--- config.mk ---
export PLATFORM = ihp-sg13g2
export DESIGN_NAME = seg7_scan_driver
export DESIGN_NICKNAME = d
export VERILOG_FILES = /design/src/rtl/seg7_pkg.sv /design/src/rtl/seg7_decode.sv /design/src/rtl/seg7_scan_driver.sv
export SDC_FILE = /design/constraint.sdc
export NUM_CORES = 1
export LEC_CHECK = 0
export ABC_AREA = 1
export ABC_CLOCK_PERIOD_IN_PS = 2100
export BUFFER_PORTS_ARGS = -buffer_cell sg13g2_buf_2
export CORE_MARGIN = 24
export CORE_UTILIZATION = 57
export DETAILED_ROUTE_END_ITERATION = 12
export PLACE_DENSITY = 0.91
export SYNTH_ARGS = -nofsm -noshare
export SYNTH_HDL_FRONTEND = slang
export SYNTH_SLANG_ARGS = --single-unit
--- constraint.sdc ---
create_clock -name clk_i -period 2.1 [get_ports clk_i]
set_clock_uncertainty 0.1 [all_clocks]
set_input_delay 0.21 -clock clk_i [delete_from_list [all_inputs] [get_ports clk_i]]
set_output_delay 0.21 -clock clk_i [all_outputs]
set_load 0.02 [all_outputs]
--- src/rtl/seg7_pkg.sv ---
// seg7_pkg: shared widths and segment patterns for the seven-segment scan driver.
// Patterns are {g,f,e,d,c,b,a} with a = bit 0, logical 1 = segment lit.
package seg7_pkg;

    localparam int DIGIT_W = 4;
    localparam int SEG_W   = 7;

    localparam logic [SEG_W-1:0] SEG_OFF = 7'h00;
    localparam logic [SEG_W-1:0] SEG_0   = 7'h3F;
    localparam logic [SEG_W-1:0] SEG_1   = 7'h06;
    localparam logic [SEG_W-1:0] SEG_2   = 7'h5B;
    localparam logic [SEG_W-1:0] SEG_3   = 7'h4F;
    localparam logic [SEG_W-1:0] SEG_4   = 7'h66;
    localparam logic [SEG_W-1:0] SEG_5   = 7'h6D;
    localparam logic [SEG_W-1:0] SEG_6   = 7'h7D;
    localparam logic [SEG_W-1:0] SEG_7   = 7'h07;
    localparam logic [SEG_W-1:0] SEG_8   = 7'h7F;
    localparam logic [SEG_W-1:0] SEG_9   = 7'h6F;
    localparam logic [SEG_W-1:0] SEG_A   = 7'h77;
    localparam logic [SEG_W-1:0] SEG_B   = 7'h7C;
    localparam logic [SEG_W-1:0] SEG_C   = 7'h39;
    localparam logic [SEG_W-1:0] SEG_D   = 7'h5E;
    localparam logic [SEG_W-1:0] SEG_E   = 7'h79;
    localparam logic [SEG_W-1:0] SEG_F   = 7'h71;

endpackage

--- src/rtl/seg7_decode.sv ---
// seg7_decode: combinational 4-bit code to active-high seven-segment pattern.
// Ports:
//   code_i  in  DIGIT_W  digit code 0-15
//   seg_o   out SEG_W    {g,f,e,d,c,b,a}; codes 10-15 blank unless DECODE_HEX != 0
import seg7_pkg::*;

module seg7_decode #(
    parameter int DECODE_HEX = 0
) (
    input  logic [DIGIT_W-1:0] code_i,
    output logic [SEG_W-1:0]   seg_o
);

    localparam bit HEX = DECODE_HEX != 0;

    always_comb begin
        seg_o = SEG_OFF;
        case (code_i)
            4'h0: seg_o = SEG_0;
            4'h1: seg_o = SEG_1;
            4'h2: seg_o = SEG_2;
            4'h3: seg_o = SEG_3;
            4'h4: seg_o = SEG_4;
            4'h5: seg_o = SEG_5;
            4'h6: seg_o = SEG_6;
            4'h7: seg_o = SEG_7;
            4'h8: seg_o = SEG_8;
            4'h9: seg_o = SEG_9;
            4'hA: seg_o = HEX ? SEG_A : SEG_OFF;
            4'hB: seg_o = HEX ? SEG_B : SEG_OFF;
            4'hC: seg_o = HEX ? SEG_C : SEG_OFF;
            4'hD: seg_o = HEX ? SEG_D : SEG_OFF;
            4'hE: seg_o = HEX ? SEG_E : SEG_OFF;
            default: seg_o = HEX ? SEG_F : SEG_OFF;
        endcase
    end

endmodule

--- src/rtl/seg7_scan_driver.sv ---
// seg7_scan_driver: time-multiplexed N-digit seven-segment driver with frame-aligned data commit.
// Ports:
//   clk_i         in   1              rising-edge clock
//   reset_i       in   1              asynchronous active-high reset
//   digits_i      in   4*NUM_DIGITS   packed codes, digit 0 = digits_i[3:0], sampled on load_i
//   digit_en_i    in   NUM_DIGITS     per-digit enable, sampled on load_i (0 = slot dark)
//   load_i        in   1              capture strobe into shadow; committed at the next frame wrap
//   blank_i       in   1              live: forces all anodes inactive, scan keeps running
//   seg_o         out  7              registered segment drive {g,f,e,d,c,b,a}
//   an_o          out  NUM_DIGITS     registered one-hot anode drive
//   frame_done_o  out  1              one-cycle pulse when the scan wraps to digit 0
// Build option: define SEG7_LZB_EN for leading-zero blanking of active data.
import seg7_pkg::*;

module seg7_scan_driver #(
    parameter int NUM_DIGITS     = 4,
    parameter int REFRESH_DIV    = 50000,
    parameter int DECODE_HEX     = 0,
    parameter int ACTIVE_LOW_SEG = 0,
    parameter int ACTIVE_LOW_AN  = 0
) (
    input  logic                          clk_i,
    input  logic                          reset_i,
    input  logic [DIGIT_W*NUM_DIGITS-1:0] digits_i,
    input  logic [NUM_DIGITS-1:0]         digit_en_i,
    input  logic                          load_i,
    input  logic                          blank_i,
    output logic [SEG_W-1:0]              seg_o,
    output logic [NUM_DIGITS-1:0]         an_o,
    output logic                          frame_done_o
);

    localparam int DATA_W = DIGIT_W * NUM_DIGITS;
    localparam int IDX_W  = NUM_DIGITS > 1 ? $clog2(NUM_DIGITS) : 1;
    localparam int DIV_W  = REFRESH_DIV > 1 ? $clog2(REFRESH_DIV) : 1;
    localparam logic [SEG_W-1:0]      SEG_POL = ACTIVE_LOW_SEG != 0 ? '1 : '0;
    localparam logic [NUM_DIGITS-1:0] AN_POL  = ACTIVE_LOW_AN != 0 ? '1 : '0;

    logic [DIV_W-1:0]      div_q, div_d;
    logic [IDX_W-1:0]      idx_q, idx_d;
    logic [DATA_W-1:0]     shadow_dig_q, shadow_dig_d;
    logic [NUM_DIGITS-1:0] shadow_en_q, shadow_en_d;
    logic [DATA_W-1:0]     active_dig_q, active_dig_d;
    logic [NUM_DIGITS-1:0] active_en_q, active_en_d;
    logic                  pending_q, pending_d;
    logic [SEG_W-1:0]      seg_q, seg_d;
    logic [NUM_DIGITS-1:0] an_q, an_d;
    logic                  frame_done_q, frame_done_d;

    logic                  tc, wrap;
    logic [NUM_DIGITS-1:0] lit_en;
    logic [DIGIT_W-1:0]    cur_code;
    logic                  cur_en;
    logic [NUM_DIGITS-1:0] cur_hot;
    logic [SEG_W-1:0]      cur_seg;

    // Scan counters and frame-aligned commit of shadow data
    always_comb begin
        tc           = div_q == DIV_W'(REFRESH_DIV - 1);
        wrap         = tc && idx_q == IDX_W'(NUM_DIGITS - 1);
        div_d        = tc ? '0 : div_q + DIV_W'(1);
        idx_d        = wrap ? '0 : tc ? idx_q + IDX_W'(1) : idx_q;
        shadow_dig_d = load_i ? digits_i : shadow_dig_q;
        shadow_en_d  = load_i ? digit_en_i : shadow_en_q;
        // A load landing on the wrap edge bypasses the shadow so it is not delayed a whole frame
        active_dig_d = wrap && load_i ? digits_i : wrap && pending_q ? shadow_dig_q : active_dig_q;
        active_en_d  = wrap && load_i ? digit_en_i : wrap && pending_q ? shadow_en_q : active_en_q;
        pending_d    = wrap ? 1'b0 : load_i ? 1'b1 : pending_q;
        frame_done_d = wrap;
    end

`ifdef SEG7_LZB_EN
    logic                  lz_run;
    logic [NUM_DIGITS-1:0] lz_mask;

    // Walk down from the top digit; a slot is blanked while every digit from it upward is zero
    always_comb begin
        lz_run  = 1'b1;
        lz_mask = '0;
        for (int i = NUM_DIGITS - 1; i >= 1; i--) begin
            lz_run     = lz_run && active_dig_q[i*DIGIT_W +: DIGIT_W] == '0;
            lz_mask[i] = lz_run;
        end
    end

    assign lit_en = active_en_q & ~lz_mask;
`else
    assign lit_en = active_en_q;
`endif

    // Select the digit under the scan pointer
    always_comb begin
        cur_code = '0;
        cur_en   = 1'b0;
        cur_hot  = '0;
        for (int i = 0; i < NUM_DIGITS; i++) begin
            if (idx_q == IDX_W'(i)) begin
                cur_code   = active_dig_q[i*DIGIT_W +: DIGIT_W];
                cur_en     = lit_en[i];
                cur_hot[i] = 1'b1;
            end
        end
    end

    seg7_decode #(
        .DECODE_HEX(DECODE_HEX)
    ) u_decode (
        .code_i(cur_code),
        .seg_o (cur_seg)
    );

    // Polarity is applied only here so the decoder stays active-high
    always_comb begin
        seg_d = (cur_en ? cur_seg : SEG_OFF) ^ SEG_POL;
        an_d  = (cur_en && !blank_i ? cur_hot : '0) ^ AN_POL;
    end

    always_ff @(posedge clk_i or posedge reset_i) begin
        if (reset_i) begin
            div_q        <= '0;
            idx_q        <= '0;
            shadow_dig_q <= '0;
            shadow_en_q  <= '0;
            active_dig_q <= '0;
            active_en_q  <= '0;
            pending_q    <= 1'b0;
            seg_q        <= SEG_OFF ^ SEG_POL;
            an_q         <= AN_POL;
            frame_done_q <= 1'b0;
        end else begin
            div_q        <= div_d;
            idx_q        <= idx_d;
            shadow_dig_q <= shadow_dig_d;
            shadow_en_q  <= shadow_en_d;
            active_dig_q <= active_dig_d;
            active_en_q  <= active_en_d;
            pending_q    <= pending_d;
            seg_q        <= seg_d;
            an_q         <= an_d;
            frame_done_q <= frame_done_d;
        end
    end

    assign seg_o        = seg_q;
    assign an_o         = an_q;
    assign frame_done_o = frame_done_q;

endmodule

--- ihp-sg13g2_excerpts/config.mk ---
# From ihp-sg13g2/config.mk (excerpt)
# The design's config.mk overrides what is set with ?=.
export DONT_USE_CELLS += \
sg13g2_lgcp_1 \
sg13g2_sighold \
sg13g2_slgcp_1 \
sg13g2_dfrbp_2
export CORE_MARGIN ?= 17.5
export PLACE_DENSITY ?= 0.65
export MIN_ROUTING_LAYER    ?= Metal2
export MAX_ROUTING_LAYER    ?= Metal5
--- ihp-sg13g2_excerpts/tech.lef ---
# From ihp-sg13g2/lef/sg13g2_tech.lef (excerpt)
LAYER Metal2
  TYPE ROUTING ;
  DIRECTION VERTICAL ;
  PITCH 0.48 ;
  WIDTH 0.20 ;
END Metal2
LAYER Metal3
  TYPE ROUTING ;
  DIRECTION HORIZONTAL ;
  PITCH 0.42 ;
  WIDTH 0.20 ;
END Metal3
LAYER Metal4
  TYPE ROUTING ;
  DIRECTION VERTICAL ;
  PITCH 0.48 ;
  WIDTH 0.20 ;
END Metal4
LAYER Metal5
  TYPE ROUTING ;
  DIRECTION HORIZONTAL ;
  PITCH 0.42 ;
  WIDTH 0.20 ;
END Metal5
# From ihp-sg13g2/lef/sg13g2_stdcell.lef (excerpt)
SITE CoreSite
  CLASS CORE ;
  SIZE 0.48 BY 3.78 ;
END CoreSite
--- ihp-sg13g2_excerpts/setRC.tcl ---
# From ihp-sg13g2/setRC.tcl (excerpt)
# kohm/um and pF/um, for estimates until the routed wires are extracted.
set_layer_rc -layer Metal2 -resistance 2.53519E-03 -capacitance 1.69121E-04
set_layer_rc -layer Metal3 -resistance 1.54329E-03 -capacitance 1.82832E-04
set_layer_rc -layer Metal4 -resistance 6.31424E-04 -capacitance 1.66454E-04
set_layer_rc -layer Metal5 -resistance 6.84051E-04 -capacitance 8.57431E-05
set_wire_rc -signal -resistance 2.07259E-03 -capacitance 1.73072E-04
set_wire_rc -clock -resistance 2.48603E-03 -capacitance 1.44812E-04
--- ihp-sg13g2_excerpts/cells.lib ---
/* Parts of the Liberty data used for synthesis and timing (excerpt, values as in the source). It
   holds, for a selection of cell families, the type with the most total area after synthesis of the
   first run. It also covers part of the worst setup path after synthesis of the first run. Delay
   tables are given for some arcs of that path. Other cells, attributes and tables are omitted. */
/* ihp-sg13g2/lib/sg13g2_stdcell_typ_1p20V_25C.lib */
library (sg13g2_stdcell_typ_1p20V_25C) {
  delay_model : table_lookup;
  capacitive_load_unit (1,pf);
  leakage_power_unit : "1pW";
  time_unit : "1ns";
  voltage_unit : "1V";
  nom_temperature : 25;
  nom_voltage : 1.2;
  operating_conditions (sg13g2_stdcell_typ_1p20V_25C) {
    process : 1;
    temperature : 25;
    voltage : 1.2;
  }
  lu_table_template (TIMING_DELAY_7x7ds1) {
    variable_1 : input_net_transition;
    variable_2 : total_output_net_capacitance;
  }
  cell (sg13g2_dfrbpq_1) {
    area : 48.9888;
    cell_leakage_power : 510.516;
    pin (Q) {
      direction : "output";
      function : "IQ";
    }
    pin (CLK) {
      direction : "input";
      capacitance : 0.00276968;
    }
    pin (D) {
      direction : "input";
      capacitance : 0.00141962;
    }
    pin (RESET_B) {
      direction : "input";
      capacitance : 0.00508666;
    }
    ff (IQ,IQN) {
      clear : "RESET_B'";
      clocked_on : "CLK";
      next_state : "D";
    }
  }
  cell (sg13g2_inv_1) {
    area : 5.4432;
    cell_leakage_power : 63.0032;
    pin (Y) {
      direction : "output";
      function : "!(A)";
    }
    pin (A) {
      direction : "input";
      capacitance : 0.00286745;
    }
  }
  cell (sg13g2_mux2_1) {
    area : 18.144;
    cell_leakage_power : 246.339;
    pin (X) {
      direction : "output";
      function : "(!S*A0)+(S*A1)";
    }
    pin (A0) {
      direction : "input";
      capacitance : 0.00278055;
    }
    pin (A1) {
      direction : "input";
      capacitance : 0.00288461;
    }
    pin (S) {
      direction : "input";
      capacitance : 0.00505031;
    }
  }
  cell (sg13g2_nand2_1) {
    area : 7.2576;
    cell_leakage_power : 81.2456;
    pin (Y) {
      direction : "output";
      function : "!(A*B)";
    }
    pin (A) {
      direction : "input";
      capacitance : 0.00288593;
    }
    pin (B) {
      direction : "input";
      capacitance : 0.00297812;
    }
  }
  cell (sg13g2_nand2_2) {
    area : 10.8864;
    pin (Y) {
      direction : "output";
      function : "!(A*B)";
      timing () {
        related_pin : "A";
        timing_sense : negative_unate;
        timing_type : combinational;
        cell_rise (TIMING_DELAY_7x7ds1) {
          index_1 ("0.0186, 0.0966, 0.174, 0.3294, 0.6408, 1.263, 2.5074");
          index_2 ("0.001, 0.0468, 0.078, 0.1296, 0.216, 0.36, 0.6");
          values ( \
            "0.0204448, 0.0866931, 0.130066, 0.201709, 0.321519, 0.521535, 0.854174", \
            "0.0389719, 0.129352, 0.17423, 0.246253, 0.366263, 0.566894, 0.898911", \
            "0.0479238, 0.162963, 0.213153, 0.287989, 0.408361, 0.608127, 0.94122", \
            "0.0586559, 0.215349, 0.278572, 0.365618, 0.493871, 0.696396, 1.0294", \
            "0.0700427, 0.290943, 0.376267, 0.490198, 0.644725, 0.866484, 1.20814", \
            "0.0791267, 0.387389, 0.510154, 0.665455, 0.870482, 1.14542, 1.53377", \
            "0.0791996, 0.503868, 0.678895, 0.90381, 1.19155, 1.56492, 2.05927" \
          );
        }
      }
    }
    pin (A) {
      direction : "input";
      capacitance : 0.00559162;
    }
    pin (B) {
      direction : "input";
      capacitance : 0.00571313;
    }
  }
  cell (sg13g2_nor3_2) {
    area : 16.3296;
    pin (Y) {
      direction : "output";
      function : "!(A+B+C)";
      timing () {
        related_pin : "C";
        timing_sense : negative_unate;
        timing_type : combinational;
        cell_rise (TIMING_DELAY_7x7ds1) {
          index_1 ("0.0186, 0.0966, 0.174, 0.3294, 0.6408, 1.263, 2.5074");
          index_2 ("0.001, 0.0468, 0.078, 0.1296, 0.216, 0.36, 0.6");
          values ( \
            "0.0462979, 0.253526, 0.390759, 0.617562, 0.997037, 1.62928, 2.68308", \
            "0.0695274, 0.282839, 0.420789, 0.648393, 1.02916, 1.66096, 2.71514", \
            "0.0837911, 0.313448, 0.451341, 0.678827, 1.05892, 1.69223, 2.74592", \
            "0.103388, 0.372808, 0.514885, 0.74282, 1.1224, 1.75539, 2.80949", \
            "0.131708, 0.469908, 0.631673, 0.872589, 1.25616, 1.88833, 2.94145", \
            "0.171893, 0.606864, 0.806901, 1.08925, 1.50625, 2.1514, 3.20189", \
            "0.229713, 0.794729, 1.05377, 1.40776, 1.91268, 2.63493, 3.73142" \
          );
        }
      }
    }
    pin (A) {
      direction : "input";
      capacitance : 0.00575969;
    }
    pin (B) {
      direction : "input";
      capacitance : 0.0057518;
    }
    pin (C) {
      direction : "input";
      capacitance : 0.00557185;
    }
  }
  cell (sg13g2_o21ai_1) {
    area : 9.072;
    cell_leakage_power : 126.64;
    pin (Y) {
      direction : "output";
      function : "!((A1+A2)*B1)";
    }
    pin (A1) {
      direction : "input";
      capacitance : 0.00337155;
    }
    pin (A2) {
      direction : "input";
      capacitance : 0.0033406;
    }
    pin (B1) {
      direction : "input";
      capacitance : 0.00320963;
    }
  }
}
# == Word-level counts from Yosys, hierarchy flattened ==
# Memories as Yosys holds them, arrays and structs flattened.
# Index checks and enable logic that the tools add are counted.
# totals
register_bits,71
latchBits,0
mem_bits_rw,0
mem_bits_ro,112
mem_count,1
# mem_list
name,depth,width,read_ports,rd_clocked_by_memory_dff,write_ports,line,text
(name not given),16,7,1,0,0,seg7_decode.sv:18,case (code_i)
# op_classes
addsub,2
mul,0
n_div,0
order_cmp,0
n_eq_ne,4
shifts,0
muxes,23
bitwise,0
n_reduce_logical,9
# op_table
operator,count
$mux W16,3
$mux W4,7
$add A16 B1 Y16 const B,1
$eq A16 B16 Y1 const B,1
$mux W1,10
$mux W7,1
$reduce_bool A2 Y1,3
$eq A2 B2 Y1 const B,2
$logic_and A1 B1 Y1,4
$mux W2,2
$add A2 B1 Y2 const B,1
$eq A2 B1 Y1 const B,1
$logic_not A2 Y1,1
$logic_not A1 Y1,1

# == Longest topological paths before layout ==
# Gate-level depths: netlist of the first run.
# depth
depth_word,7
ltp_mapped,10
depth_no_buf,10

# == Hierarchy ==
# From an unflattened synthesis of the first run, not the netlist that was laid out.
# hier_totals
cells_unflattened,244
area_unflattened_um2,5397.6
# by_module_without_submodules
mod,instances,cells_each,area_per_inst_um2,seq_area_each_um2
seg7_scan_driver,1,221,5178.1,3478.2
seg7_decode,1,23,219.5,0.0

# == Worst setup path after synthesis of the first run ==
# Ideal clock, no wire load.
# synth_path
path_type,reg2reg
from,register div_q[0]
to,register div_q[15]
setup_ps,119
arrival_time_ps,1315
required_ps,1881
path_slack_ps,566
stages_incl_launch_ff,10
n_path_buf,0
cell_sequence,dfrbpq_1 nand2_2 nor3_2 nand4_1 nor3_2 nand3_1 nor3_2 nand2_2 nand2_2 nor2b_2
# synth_between
elab_chain_len,2
# synth_lines
element,line,text
start: declaration,seg7_scan_driver.sv:39,"logic [DIV_W-1:0] div_q, div_d;"
start signal: assignment,seg7_scan_driver.sv:131,div_q <= div_d;
$add A16 B1 Y16 or $eq A16 B16 Y1 (tied branches),"seg7_scan_driver.sv:61, seg7_scan_driver.sv:59",
$mux W16 *,seg7_scan_driver.sv:61,div_d = tc ? '0 : div_q + DIV_W'(1);
via div_d[15],seg7_scan_driver.sv:39,
# Mark *: on every way through the listed nets, which the timed path passes. The rest lies on a longest branch.
# A chain may end at the register's enable or synchronous reset.

# == Worst setup path in the final report of the first run ==
# Same ends and word-level chain as after synthesis.

# == Cells and area after synthesis of the first run, for the excerpt's cell types ==
# synth_cells_by_type
lib_cell,count,area_um2
dfrbpq_1,71,3478.2
mux2_1,38,689.5
nand2_1,22,159.7
inv_1,29,157.9
o21ai_1,13,117.9
nor3_2,3,49.0
nand2_2,3,32.7
other types (18),65,640.4
total,244,5325.2

# == Slew, load and delay along the worst setup path after synthesis of the first run ==
# Ideal clock, no wire load.
# synth_path_start
path_type,reg2reg
launch_clock_arrival_ns,0.0000
# synth_path_arcs
lib_cell,arc,edges,input_transition_ns,output_load_pF,cell_delay_ns,out_arrival_ns
dfrbpq_1,CLK -> Q,rise -> rise,0.0000,0.0144,0.1864,0.1864
nand2_2,A -> Y,rise -> fall,0.0686,0.0136,0.0726,0.2589
nor3_2,C -> Y,fall -> rise,0.0600,0.0181,0.1372,0.3961
nand4_1,A -> Y,rise -> fall,0.1516,0.0161,0.2293,0.6254
nor3_2,C -> Y,fall -> rise,0.2196,0.0141,0.1587,0.7841
nand3_1,A -> Y,rise -> fall,0.1493,0.0159,0.1870,0.9711
nor3_2,C -> Y,fall -> rise,0.1664,0.0151,0.1527,1.1238
nand2_2,A -> Y,rise -> fall,0.1476,0.0077,0.0766,1.2004
nand2_2,A -> Y,fall -> rise,0.0569,0.0027,0.0325,1.2329
nor2b_2,B_N -> Y,rise -> rise,0.0236,0.0014,0.0822,1.3151
# synth_capture
arrival_time_ns,1.3151
required_ns,1.8811
path_slack_ns,0.5659

==> results of run 1 <==
## kinds of logic after synthesis
family / count (synthesis) / synth area share
xor+xnor: 7 / 0.01908
flops: 71 / 0.6532
simple gates: 66 / 0.1090
buf+inv: 33 / 0.03578
compound gates: 29 / 0.05347
mux: 38 / 0.1295
## synthesized netlist by cell type (all sizes together)
| master | count | share of area |
|---|---|---|
| and2 | 1 | 0.0017 |
| nor3 | 7 | 0.016 |
| nand4 | 3 | 0.0061 |
| nor2b | 6 | 0.011 |
| a21oi | 11 | 0.020 |
| inv | 29 | 0.030 |
| mux2 | 38 | 0.13 |
| a22oi | 3 | 0.0061 |
| xor2 | 2 | 0.0055 |
| nor4 | 1 | 0.0020 |
| dfrbpq | 71 | 0.65 |
| o21ai | 13 | 0.022 |
| nand2 | 25 | 0.036 |
| nor2 | 15 | 0.020 |
| buf | 4 | 0.0061 |
| xnor2 | 5 | 0.014 |
| nand3 | 4 | 0.0068 |
| a221oi | 2 | 0.0055 |
| and3 | 3 | 0.0072 |
| nand2b | 1 | 0.0017 |
## area by class of cell
cell class	instances	area [sq um]	area share
clock buffers	17	391.9	0.06020
multi-input cells	140	1657	0.2545
clock inverters	9	48.99	0.007525
repair buffers	72	776.6	0.1193
inverters	29	157.9	0.02425
flip-flops and latches	71	3478	0.5343
## power by group through the flow
stage	sequential (mW)	clock (mW)	combinational [mW]
floorplan	1.91	0	0.0706
global placement	1.91	0	0.112
detailed placement	1.91	0	0.115
CTS	1.89	0.963	0.140
global route	1.90	1.02	0.156
finish	1.89	0.943	0.142
## state kept, by name, summed over array words and instances (netlist names)
register and cells:
active_en_q 4, seg_o 7, div_q 16, pending_q 1
shadow_dig_q 16, an_o 4, shadow_en_q 4, idx_q 2
active_dig_q 16, frame_done_o 1
## metrics by stage
step | utilization | hold WS (ns) | std cells | total power, mW
6_report | 0.7438 | 0.06042 | 338 | 2.978
3_5_place_dp | 0.6542 | 0.1746 | 291 | 2.025
2_1_floorplan | - | 0.1580 | 244 | 1.983
4_1_cts | 0.7419 | 0.0006156 | 337 | 2.996
3_3_place_gp | 0.6542 | 0.1697 | 291 | 2.021
5_1_grt | 0.7438 | 0.06066 | 338 | 3.074
## what timing repair did
item,in CTS,in global routing
hold endpoints to repair,23,1
hold buffers,20,1
setup buffers,0,0
## per-layer routing
| metal | wire length, microns | GRT usage | share of wire |
|---|---|---|---|
| Metal2 | 4467 | 0.1456 | 0.53 |
| Metal3 | 3729 | 0.09542 | 0.45 |
| Metal4 | 174 | 0.0008580 | 0.021 |
| Metal5 | 0 | 0 | 0 |
## critical path, delay by kind of cell (launching register included)
family	cells	cell delay, ns
AND/OR/NAND/NOR	9	1.37
flip-flops	1	0.21
## worst min path at each step
| stage | start | to | cells after the start |
|---|---|---|---|
| final | load_i | pending_q$_DFFE_PP0P_ | 3 |
| after global routing | load_i | pending_q$_DFFE_PP0P_ | 3 |
| after CTS | digits_i[13] | shadow_dig_q[13]$_DFFE_PP0P_ | 2 |
| after detailed placement | div_q[0]$_DFF_PP0_ | div_q[0]$_DFF_PP0_ | 1 |
| after global placement | div_q[0]$_DFF_PP0_ | div_q[0]$_DFF_PP0_ | 1 |
| after floorplan | div_q[1]$_DFF_PP0_ | div_q[1]$_DFF_PP0_ | 1 |
==> parameters.txt, run 1 <==
Parameter                              Value

Floorplanning
  Site Rows ... 24
  Die footprint ... 0.02093 sq mm
  Core area ... 0.008753 sq mm
  Effective utilization at floorplan ... 0.6084
  X dimension of the die ... 144.7 microns
  Overall die height ... 144.7 microns
  Top-level I/O count ... 36
  Inserted tap cell count ... 0

CTS
  Htree depth ... 4
  Clock latency on the worst-skew pair ... 0.33 ns
  Sinks on Clock Net ... 71
  Clock buffer count from CTS ... 17
  Number of gates resized after cts ... 0
  Clock-pin slew of the registers on the worst-case setup and hold paths ... 0.03 ns
  Max Buffers Root-to-Sink ... 2
  Buffer type at the clock tree root ... sg13g2_buf_4
  Clock tree from TritonCTS ... built

Synth
  Yosys warnings ... 1
  Mapped cell area ... 0.005325 sq mm
  Synthesized instance count ... 244
  Post-synthesis sequential area ratio ... 0.6532
  Net count of the mapped netlist ... 268
  Average cell area after synthesis ... 21.82 sq um
  Number of distinct library cell variants in the gate-level netlist after synthesis ... 25
  Number of register bits inferred by synthesis ... 71

Placement
  Placed cell areas ... 0.005726 sq mm
  I/O Buffers ... 35
  HPWL after detailed placement ... 5937 microns
  Gp weighted congestion ... 0.5004
  Worst slack at placement ... 0.3395 ns

Power
  Switching Fraction ... 0.1468
  Leakage power ... 193.0 nW
  Gate power share ... 0.048
  Total net switching power ... 0.4373 mW
  Highest ir drop seen on vdd ... 0.003181 V
  Clock power share ... 0.317
  Share of power burned in registers ... 0.636
  Power density relative to cell area ... 457.5 mW/mm^2
  Internal power summed over all cells ... 2.541 mW

STA
  Maximum operating frequency ... 558.5 MHz
  Slew at the pin with the worst max-slew slack ... 0.3273 ns
  Final-report setup violation count ... 0
  Final hold violation count ... 0
  Shortest period the worst path allows ... 1.791 ns
  Fin Setup TNS ... 0 ns
  Final critical-path setup slack ... 0.3095 ns
  Unrepaired setup endpoints after global routing ... false
  Max-fanout violation count ... 1
  Number of pins exceeding their max-slew limit in the final report ... 0
  Worst max-slew margin expressed relative to the limit ... 0.8695
  Period Utilization, post-route ... 0.8526

Detailed routing
  Router iterations before antenna repair ... 4
  Count of unresolved DRC violations after routing ... 0
  Number of routed nets with antenna violations ... 0
  Vias per Instance ... 5.953
  DRT Wirelength ... 8371 microns
  Final routed wire length divided by cell count ... 24.77 microns
  Iter 0 DRT Violations ... 107
  Via count of the routed design ... 2012

Global routing
  Total congestion overflow after global routing ... 0
  First-pass GRT wire length ... 13980 microns
  Pin count of the biggest net entering global routing ... 17
  Total track usage ... 0.05906
  Via count of the first global-routing pass ... 2213
  Initial antenna violation count ... 0

Setup path
  Crit-path slowest cell ... sg13g2_nand4_1
  Worst setup startpoint ... div_q[0]$_DFF_PP0_
  Endpoint of the worst register-to-register path ... div_q[15]$_DFF_PP0_
  Crit-path most repeated cell ... sg13g2_nor3_2
  R2R Setup Slk ... 0.31 ns
  Required time of the worst setup path ... 2.21 ns
  Data arrival time of the worst path ... 1.90 ns
  Worst Setup EP ... div_q[15]$_DFF_PP0_
  Max stage delay on crit path ... 0.29 ns
  Largest fanout on the critical path ... 6
  Critical setup path kind ... flip-flop to flip-flop
  Startpoint kind of the worst setup timing path ... flip-flop
  Endpoint kind of the worst setup timing path ... flip-flop
  Critical path cell sequence ... nand2_2 -> nor3_2 -> nand4_1 -> nor3_2 -> nand3_1 -> nor3_2 -> nand3_1 -> nand2_1 -> nor2b_2
  Start of the worst register-to-register path ... div_q[0]$_DFF_PP0_
  Number of cells traversed by the worst register-to-register path ... 9

Job
  Number of max-cap violations ... 0

Hold path
  Kind of path behind the tightest hold check ... input pin to flip-flop

Layout
  Ratio of cells with drive above 1 in the final layout ... 0.1775
  Total Nets Final ... 355
  Top library cells by usage in the layout, fill and taps aside ... 71 x sg13g2_dfrbpq_1, 38 x sg13g2_mux2_1, 38 x sg13g2_inv_1, 35 x sg13g2_buf_2, 22 x sg13g2_nand2_1
  Antenna fix cells ... 0
  Synth-to-layout area growth ... 22.25%
  Total of fill cells in the finished design ... 343
  Design Area, Final ... 0.006510 sq mm
  Most common library cell in the layout ignoring fill and taps ... sg13g2_dfrbpq_1

Run status
  Failing checks ... max-fanout violations
  Result of the run ... finished with violations
(Power assumes the default switching activity.)
==> run 2: changes to the inputs <==
CTS_CLUSTER_DIAMETER = 60   (was not set)
RECOVER_POWER = 50   (was not set)
SYNTH_HIERARCHICAL = 1   (was not set)
==> parameters.txt, run 2 <==
Parameter                              Value

CTS
  Htree depth ... 4 (unchanged)
  Clock buffer count from CTS ... 17 (unchanged)
  Max Buffers Root-to-Sink ... 2 (unchanged)
  Sinks on Clock Net ... 71 (unchanged)
  Number of gates resized after cts ... 0 (unchanged)
  Clock-pin slew of the registers on the worst-case setup and hold paths ... 0.03 ns (about the same)
  Buffer type at the clock tree root ... sg13g2_buf_4 (unchanged)
  Clock tree from TritonCTS ... built (unchanged)
  Clock latency on the worst-skew pair ... 0.33 ns (about the same)

Synth
  Count leader, synth ... sg13g2_dfrbpq_1 (unchanged)
  Mapped cell area ... 0.005398 sq mm (was 0.005325 sq mm)
  Prevailing post-synth register cell ... sg13g2_dfrbpq_1 (unchanged)
  Largest area contributor in the netlist ... sg13g2_dfrbpq_1 (unchanged)
  Leading post-synthesis cells by cell area ... sg13g2_dfrbpq_1 64%, sg13g2_mux2_1 13%, sg13g2_nand2_1 2.4%, sg13g2_nor2b_1 2.4%, sg13g2_inv_1 2.0% (was sg13g2_dfrbpq_1 65%, sg13g2_mux2_1 13%, sg13g2_nand2_1 3.0%, sg13g2_inv_1 3.0%, sg13g2_o21ai_1 2.2%)
  Net count of the mapped netlist ... 268 (unchanged)
  Synth top area share ... 0.6444 (was 0.6532)
  Number of distinct library cell variants in the gate-level netlist after synthesis ... 27 (was 25)
  Number of register bits inferred by synthesis ... 71 (unchanged)
  Yosys warnings ... 4 (was 1)
  Post-synthesis sequential area ratio ... 0.6444 (was 0.6532)
  Average cell area after synthesis ... 22.12 sq um (was 21.82 sq um)
  Synthesized instance count ... 244 (unchanged)
  Leading post-synthesis cells by instance count ... 71 x sg13g2_dfrbpq_1, 40 x sg13g2_mux2_1, 20 x sg13g2_inv_1, 18 x sg13g2_nand2_1, 14 x sg13g2_nor2b_1 (was 71 x sg13g2_dfrbpq_1, 38 x sg13g2_mux2_1, 29 x sg13g2_inv_1, 22 x sg13g2_nand2_1, 15 x sg13g2_nor2_1)

Detailed routing
  Iter 0 DRT Violations ... 87 (was 107)
  Final routed wire length divided by cell count ... 27.13 microns (was 24.77 microns)
  Metal3 wire length ... 3888 microns (was 3729 microns)
  Vias per Instance ... 6.251 (was 5.953)
  Router iterations before antenna repair ... 4 (unchanged)
  Metal4 WL ... 389 microns (was 174 microns)
  WL Metal2 ... 4770 microns (was 4467 microns)
  DRT Wirelength ... 9062 microns (was 8371 microns)
  Count of unresolved DRC violations after routing ... 0 (unchanged)
  Via count of the routed design ... 2088 (was 2012)
  Number of routed nets with antenna violations ... 0 (unchanged)

STA
  Slew at the pin with the worst max-slew slack ... 0.4963 ns (was 0.3273 ns)
  Maximum operating frequency ... 554.0 MHz (was 558.5 MHz)
  Final hold violation count ... 0 (unchanged)
  Period Utilization, post-route ... 0.8596 (was 0.8526)
  Number of pins exceeding their max-slew limit in the final report ... 0 (unchanged)
  Shortest period the worst path allows ... 1.805 ns (was 1.791 ns)
  Final-report setup violation count ... 0 (unchanged)
  Unrepaired setup endpoints after global routing ... false (unchanged)
  Worst hold slack ... 0.01366 ns (was 0.06042 ns)
  Fin Setup TNS ... 0 ns (unchanged)
  Worst max-slew margin expressed relative to the limit ... 0.8021 (was 0.8695)
  Max-fanout violation count ... 1 (unchanged)

Global routing
  Initial antenna violation count ... 0 (unchanged)
  Pin count of the biggest net entering global routing ... 17 (unchanged)
  Total track usage ... 0.06154 (was 0.05906)
  Via count of the first global-routing pass ... 2268 (was 2213)
  Total congestion overflow after global routing ... 0 (unchanged)
  First-pass GRT wire length ... 14590 microns (was 13980 microns)

Floorplanning
  Die footprint ... 0.02112 sq mm (was 0.02093 sq mm)
  Effective utilization at floorplan ... 0.5891 (was 0.6084)
  Overall die height ... 145.3 microns (was 144.7 microns)
  Top-level I/O count ... 36 (unchanged)
  Inserted tap cell count ... 0 (unchanged)
  Site Rows ... 25 (was 24)
  X dimension of the die ... 145.3 microns (was 144.7 microns)
  Core area ... 0.009163 sq mm (was 0.008753 sq mm)

Setup path
  Crit-path slowest cell ... sg13g2_nor3_1 (was sg13g2_nand4_1)
  Largest fanout on the critical path ... 8 (was 6)
  Data arrival time of the worst path ... 1.91 ns (was 1.90 ns)
  Critical setup path kind ... flip-flop to flip-flop (unchanged)
  Max stage delay on crit path ... 0.28 ns (was 0.29 ns)
  Endpoint kind of the worst setup timing path ... flip-flop (unchanged)
  Required time of the worst setup path ... 2.21 ns (about the same)
  Startpoint kind of the worst setup timing path ... flip-flop (unchanged)
  Critical path cell sequence ... inv_1 -> nand4_1 -> nor4_1 -> nand3_1 -> nor3_1 -> buf_1 -> mux2_1 (was nand2_2 -> nor3_2 -> nand4_1 -> nor3_2 -> nand3_1 -> nor3_2 -> nand3_1 -> nand2_1 -> nor2b_2)

Layout
  Total Nets Final ... 351 (was 355)
  Ratio of cells with drive above 1 in the final layout ... 0.2006 (was 0.1775)
  Total of fill cells in the finished design ... 346 (was 343)
  Most common library cell in the layout ignoring fill and taps ... sg13g2_dfrbpq_1 (unchanged)
  Top library cells by usage in the layout, fill and taps aside ... 71 x sg13g2_dfrbpq_1, 40 x sg13g2_mux2_1, 34 x sg13g2_buf_2, 29 x sg13g2_inv_1 (was 71 x sg13g2_dfrbpq_1, 38 x sg13g2_mux2_1, 38 x sg13g2_inv_1, 35 x sg13g2_buf_2, 22 x sg13g2_nand2_1)
  Synth-to-layout area growth ... 20.77% (was 22.25%)
  Antenna fix cells ... 0 (unchanged)
  Largest registers ... active_dig_q x16, div_q x16, shadow_dig_q x16 (unchanged)

Power
  Power density relative to cell area ... 456.2 mW/mm^2 (was 457.5 mW/mm^2)
  Highest ir drop seen on vdd ... 0.004394 V (was 0.003181 V)
  Leakage power ... 223.7 nW (was 193.0 nW)

Placement
  Gp weighted congestion ... 0.5089 (was 0.5004)
  I/O Buffers ... 35 (unchanged)
  HPWL after detailed placement ... 6354 microns (was 5937 microns)

Hold path
  Kind of path behind the tightest hold check ... input pin to flip-flop (unchanged)

Run status
  Failing checks ... max-fanout violations (unchanged)
  Result of the run ... finished with violations (unchanged)

Job
  Number of max-cap violations ... 0 (unchanged)
## run 2: changes by cell type after synthesis, sizes merged, moves of 3 or more
cell / before / now
nor2b: 6 / 15
inv: 29 / 24
and3: 3 / 0
a22oi: 3 / 6
o21ai: 13 / 4
nand2: 25 / 22
## run 2: report_power, final
group | switching [mW] | internal [mW]
sequential | 0.0149 | 1.87
combinational | 0.0599 | 0.0736
clock | 0.366 | 0.586
total | 0.440 | 2.53
## run 2: per-stage QoR
step	std cells	power [mW]	setup slack (ns)	util	instance area [sq um]
3_5_place_dp	291	2.018	0.3282	0.6333	5802
3_3_place_gp	291	2.010	0.3966	0.6333	5802
2_1_floorplan	244	1.977	0.3444	-	5398
6_report	334	2.974	0.2949	0.7115	6519
5_1_grt	334	3.066	0.07252	0.7115	6519
4_1_cts	330	2.979	0.3117	0.7046	6456
## run 2: kinds of logic (layout without fill, tap and decap cells)
| family | count (synthesis) | in the layout | share of synthesized area |
|---|---|---|---|
| AO/OA/AOI/OAI | 20 | 20 | 0.03761 |
| XOR/XNOR | 8 | 8 | 0.02151 |
| buffers and inverters | 29 | 119 | 0.03429 |
| flip-flops | 71 | 71 | 0.6444 |
| multiplexers | 40 | 40 | 0.1345 |
| AND/OR/NAND/NOR | 76 | 76 | 0.1277 |
## run 2: final cells by class
type | instances | area, sq um | share of cell area
Multi-Input combinational cell | 144 | 1735 | 0.2661
Clock inverter | 9 | 48.99 | 0.007515
Inverter | 24 | 148.8 | 0.02282
Timing Repair Buffer | 69 | 716.7 | 0.1099
Clock buffer | 17 | 391.9 | 0.06012
Sequential cell | 71 | 3478 | 0.5335
## run 2: layer usage
metal   vias up  track usage  part of all wire
Metal1     1062            -                 -
Metal2      960       0.1566              0.53
Metal3       64      0.09500              0.43
Metal4        2     0.001933             0.043
Metal5        -            0            0.0014
## run 2: worst paths after layout
path	startpoint	to	slack [ns]	depth (start not counted)
setup / recovery	div_q[12]$_DFF_PP0_	active_dig_q[12]$_DFFE_PP0P_	0.29	7
hold / removal	digits_i[0]	shadow_dig_q[0]$_DFFE_PP0P_	0.01	2
setup reg to reg	div_q[12]$_DFF_PP0_	active_dig_q[12]$_DFFE_PP0P_	0.29	7
hold reg to reg	div_q[12]$_DFF_PP0_	div_q[12]$_DFF_PP0_	0.19	1
max in group asynchronous	reset_i	shadow_en_q[1]$_DFFE_PP0P_	1.27	4
min in group asynchronous	reset_i	active_dig_q[1]$_DFFE_PP0P_	0.30	3
## run 2: critical path, delay by kind of cell, from the launching register on
kind	cells	cell delay, ns
DFF	1	0.19
muxes	1	0.23
buffers and inverters	2	0.37
and+or+nand+nor	4	0.79
## run 2: repair_timing
item                      in CTS  in global routing
hold buffers                  13                  4
hold endpoints to repair      13                  4
setup buffers                  0                  0
==> run 3: changes to the inputs <==
ABC_CLOCK_PERIOD_IN_PS = 2000   (was 2100)
clock period = 2 ns   (was 2.1 ns; I/O delays follow)
==> parameters.txt, run 3 (synthesis gave the netlist of run 2 again) <==
Parameter                              Value

Run status
  Result of the run ... finished with violations (unchanged)
  Failing checks ... max-fanout violations (unchanged)

Placement
  Gp weighted congestion ... 0.5130 (was 0.5089)
  HPWL after detailed placement ... 6078 microns (was 6354 microns)
  Placed cell areas ... 0.005824 sq mm (was 0.005802 sq mm)
  I/O Buffers ... 35 (unchanged)
  Number of cells after detailed placement ... 294 (was 291)

CTS
  Clock buffer count from CTS ... 17 (unchanged)
  Number of gates resized after cts ... 0 (unchanged)
  Clock-pin slew of the registers on the worst-case setup and hold paths ... 0.03 ns (about the same)
  Clock tree from TritonCTS ... built (unchanged)
  Max Buffers Root-to-Sink ... 2 (unchanged)
  Buffer type at the clock tree root ... sg13g2_buf_4 (unchanged)
  Number of buffers added for setup after CTS ... 0 (unchanged)
  Sinks on Clock Net ... 71 (unchanged)
  Clock latency on the worst-skew pair ... 0.33 ns (about the same)
  Htree depth ... 4 (unchanged)

Layout
  Ratio of cells with drive above 1 in the final layout ... 0.1912 (was 0.2006)
  Sequential Area ... 0.003478 sq mm (unchanged)
  Most common library cell in the layout ignoring fill and taps ... sg13g2_dfrbpq_1 (unchanged)
  Largest registers ... active_dig_q x16, div_q x16, shadow_dig_q x16 (unchanged)
  Antenna fix cells ... 0 (unchanged)
  Number of standard cells in the final layout excluding fillers ... 340 (was 334)
  Total area of multi-input combinational cells ... 0.001731 sq mm (was 0.001735 sq mm)
  Synth-to-layout area growth ... 21.98% (was 20.77%)
  Top library cells by usage in the layout, fill and taps aside ... 71 x sg13g2_dfrbpq_1, 40 x sg13g2_mux2_1, 33 x sg13g2_buf_2, 29 x sg13g2_inv_1, 22 x sg13g2_buf_1 (was 71 x sg13g2_dfrbpq_1, 40 x sg13g2_mux2_1, 34 x sg13g2_buf_2, 29 x sg13g2_inv_1)
  Total of fill cells in the finished design ... 358 (was 346)
  Final core utilization ... 0.7186 (was 0.7115)
  Total Nets Final ... 357 (was 351)
  Design Area, Final ... 0.006584 sq mm (was 0.006519 sq mm)

STA
  Final hold violation count ... 0 (unchanged)
  Period Utilization, post-route ... 0.8066 (was 0.8596)
  Number of pins exceeding their max-slew limit in the final report ... 0 (unchanged)
  Worst max-slew margin expressed relative to the limit ... 0.7771 (was 0.8021)
  Max-fanout violation count ... 1 (unchanged)
  Slew at the pin with the worst max-slew slack ... 0.5590 ns (was 0.4963 ns)
  Shortest period the worst path allows ... 1.613 ns (was 1.805 ns)
  Final-report setup violation count ... 0 (unchanged)
  Maximum operating frequency ... 619.9 MHz (was 554.0 MHz)
  Fin Setup TNS ... 0 ns (unchanged)
  Worst hold slack ... 0.02339 ns (was 0.01366 ns)
  Unrepaired setup endpoints after global routing ... false (unchanged)

Detailed routing
  DRT Wirelength ... 8971 microns (was 9062 microns)
  Number of routed nets with antenna violations ... 0 (unchanged)
  Metal3 wire length ... 3710 microns (was 3888 microns)
  Vias per Instance ... 6.029 (was 6.251)
  WL Metal2 ... 4972 microns (was 4770 microns)
  Metal4 WL ... 288 microns (was 389 microns)
  Router iterations before antenna repair ... 4 (unchanged)
  Via count of the routed design ... 2050 (was 2088)
  Count of unresolved DRC violations after routing ... 0 (unchanged)
  Iter 0 DRT Violations ... 139 (was 87)
  Final routed wire length divided by cell count ... 26.39 microns (was 27.13 microns)

Power
  Switching Fraction ... 0.1463 (was 0.1481)
  Gate power share ... 0.047 (was 0.045)
  Highest ir drop seen on vdd ... 0.002913 V (was 0.004394 V)
  Clock power share ... 0.318 (was 0.320)
  Total net switching power ... 0.4564 mW (was 0.4404 mW)
  Leakage power ... 218.8 nW (was 223.7 nW)
  Power density relative to cell area ... 473.7 mW/mm^2 (was 456.2 mW/mm^2)
  Share of power burned in registers ... 0.635 (about the same)
  Internal power summed over all cells ... 2.663 mW (was 2.533 mW)

Setup path
  Number of cells traversed by the worst register-to-register path ... 7 (unchanged)
  Critical setup path kind ... flip-flop to flip-flop (unchanged)
  Max stage delay on crit path ... 0.26 ns (was 0.28 ns)
  Critical path cell sequence ... inv_1 -> nand4_1 -> nor4_1 -> nand3_1 -> nor3_1 -> buf_1 -> mux2_1 (unchanged)
  Required time of the worst setup path ... 2.11 ns (was 2.21 ns)
  Endpoint kind of the worst setup timing path ... flip-flop (unchanged)
  Data arrival time of the worst path ... 1.72 ns (was 1.91 ns)
  Startpoint kind of the worst setup timing path ... flip-flop (unchanged)
  Largest fanout on the critical path ... 8 (unchanged)
  Crit-path slowest cell ... sg13g2_buf_1 (was sg13g2_nor3_1)

Global routing
  Initial antenna violation count ... 0 (unchanged)
  First-pass GRT wire length ... 14640 microns (was 14590 microns)
  Total congestion overflow after global routing ... 0 (unchanged)
  Total track usage ... 0.06238 (was 0.06154)
  Via count of the first global-routing pass ... 2231 (was 2268)
  Pin count of the biggest net entering global routing ... 17 (unchanged)

Hold path
  Kind of path behind the tightest hold check ... input pin to flip-flop (unchanged)
  Depth of the worst hold-timing path ... 2 (unchanged)

Floorplanning
  X dimension of the die ... 145.3 microns (unchanged)
  Effective utilization at floorplan ... 0.5891 (unchanged)
  Core area ... 0.009163 sq mm (unchanged)
  Top-level I/O count ... 36 (unchanged)
  Site Rows ... 25 (unchanged)
  Inserted tap cell count ... 0 (unchanged)
  Overall die height ... 145.3 microns (unchanged)
  Die footprint ... 0.02112 sq mm (unchanged)

Job
  Number of max-cap violations ... 0 (unchanged)
[run 3: cell count changes in the layout (fill, tap and decap cells not counted), sizes merged]
cell	previous run	this run
dlygate4sd3	17	20
buf	69	72
[run 3: per-stage QoR]
step           setup WS [ns]  power, mW
6_report              0.3868      3.119
5_1_grt               0.2211      3.220
4_1_cts               0.4295      3.131
3_5_place_dp          0.4339      2.116
3_3_place_gp          0.5310      2.110
2_1_floorplan         0.2544      2.075
[run 3: layer usage]
metal | global-route usage | vias to the layer above | part of all wire
Metal1 | - | 1069 | -
Metal2 | 0.1660 | 946 | 0.55
Metal3 | 0.09057 | 35 | 0.41
Metal4 | 0.002148 | 0 | 0.032
Metal5 | 0 | - | 0
[run 3: worst paths after layout]
check / from / slack [ns] / endpoint
max in group asynchronous: reset_i / 1.19 / seg_o[5]$_DFF_PP0_
worst max-delay path: div_q[12]$_DFF_PP0_ / 0.39 / active_dig_q[11]$_DFFE_PP0P_
worst min-delay path: digits_i[6] / 0.02 / shadow_dig_q[6]$_DFFE_PP0P_
worst min register to register: div_q[0]$_DFF_PP0_ / 0.17 / div_q[0]$_DFF_PP0_
min in group asynchronous: reset_i / 0.24 / shadow_dig_q[10]$_DFFE_PP0P_
worst max register to register: div_q[12]$_DFF_PP0_ / 0.39 / active_dig_q[11]$_DFFE_PP0P_
[run 3: worst max-delay path, delay by kind of cell (launching register included)]
family / cells / cell delay (ns)
buf+inv: 2 / 0.35
flops: 1 / 0.18
mux: 1 / 0.23
simple gates: 4 / 0.63
[run 3: area by class of cell]
cell class / instances / share of cell area
Sequential cell: 71 / 0.5282
Timing Repair Buffer: 75 / 0.1193
Inverter: 24 / 0.02260
Clock buffer: 17 / 0.05952
Multi-Input combinational cell: 144 / 0.2629
Clock inverter: 9 / 0.007440
[run 3: what timing repair did]
item | CTS | global route
hold buffers | 20 | 0
setup endpoints to repair | 0 | 0
endpoints found under the hold margin | 23 | 0
[run 3: power by group through the flow]
stage,clock network [mW],registers [mW],logic [mW]
after global routing,1.08,1.98,0.159
after floorplan,0,2.00,0.0747
final,0.992,1.98,0.146
after CTS,1.00,1.98,0.145
after detailed placement,0,2.00,0.118
after global placement,0,2.00,0.114
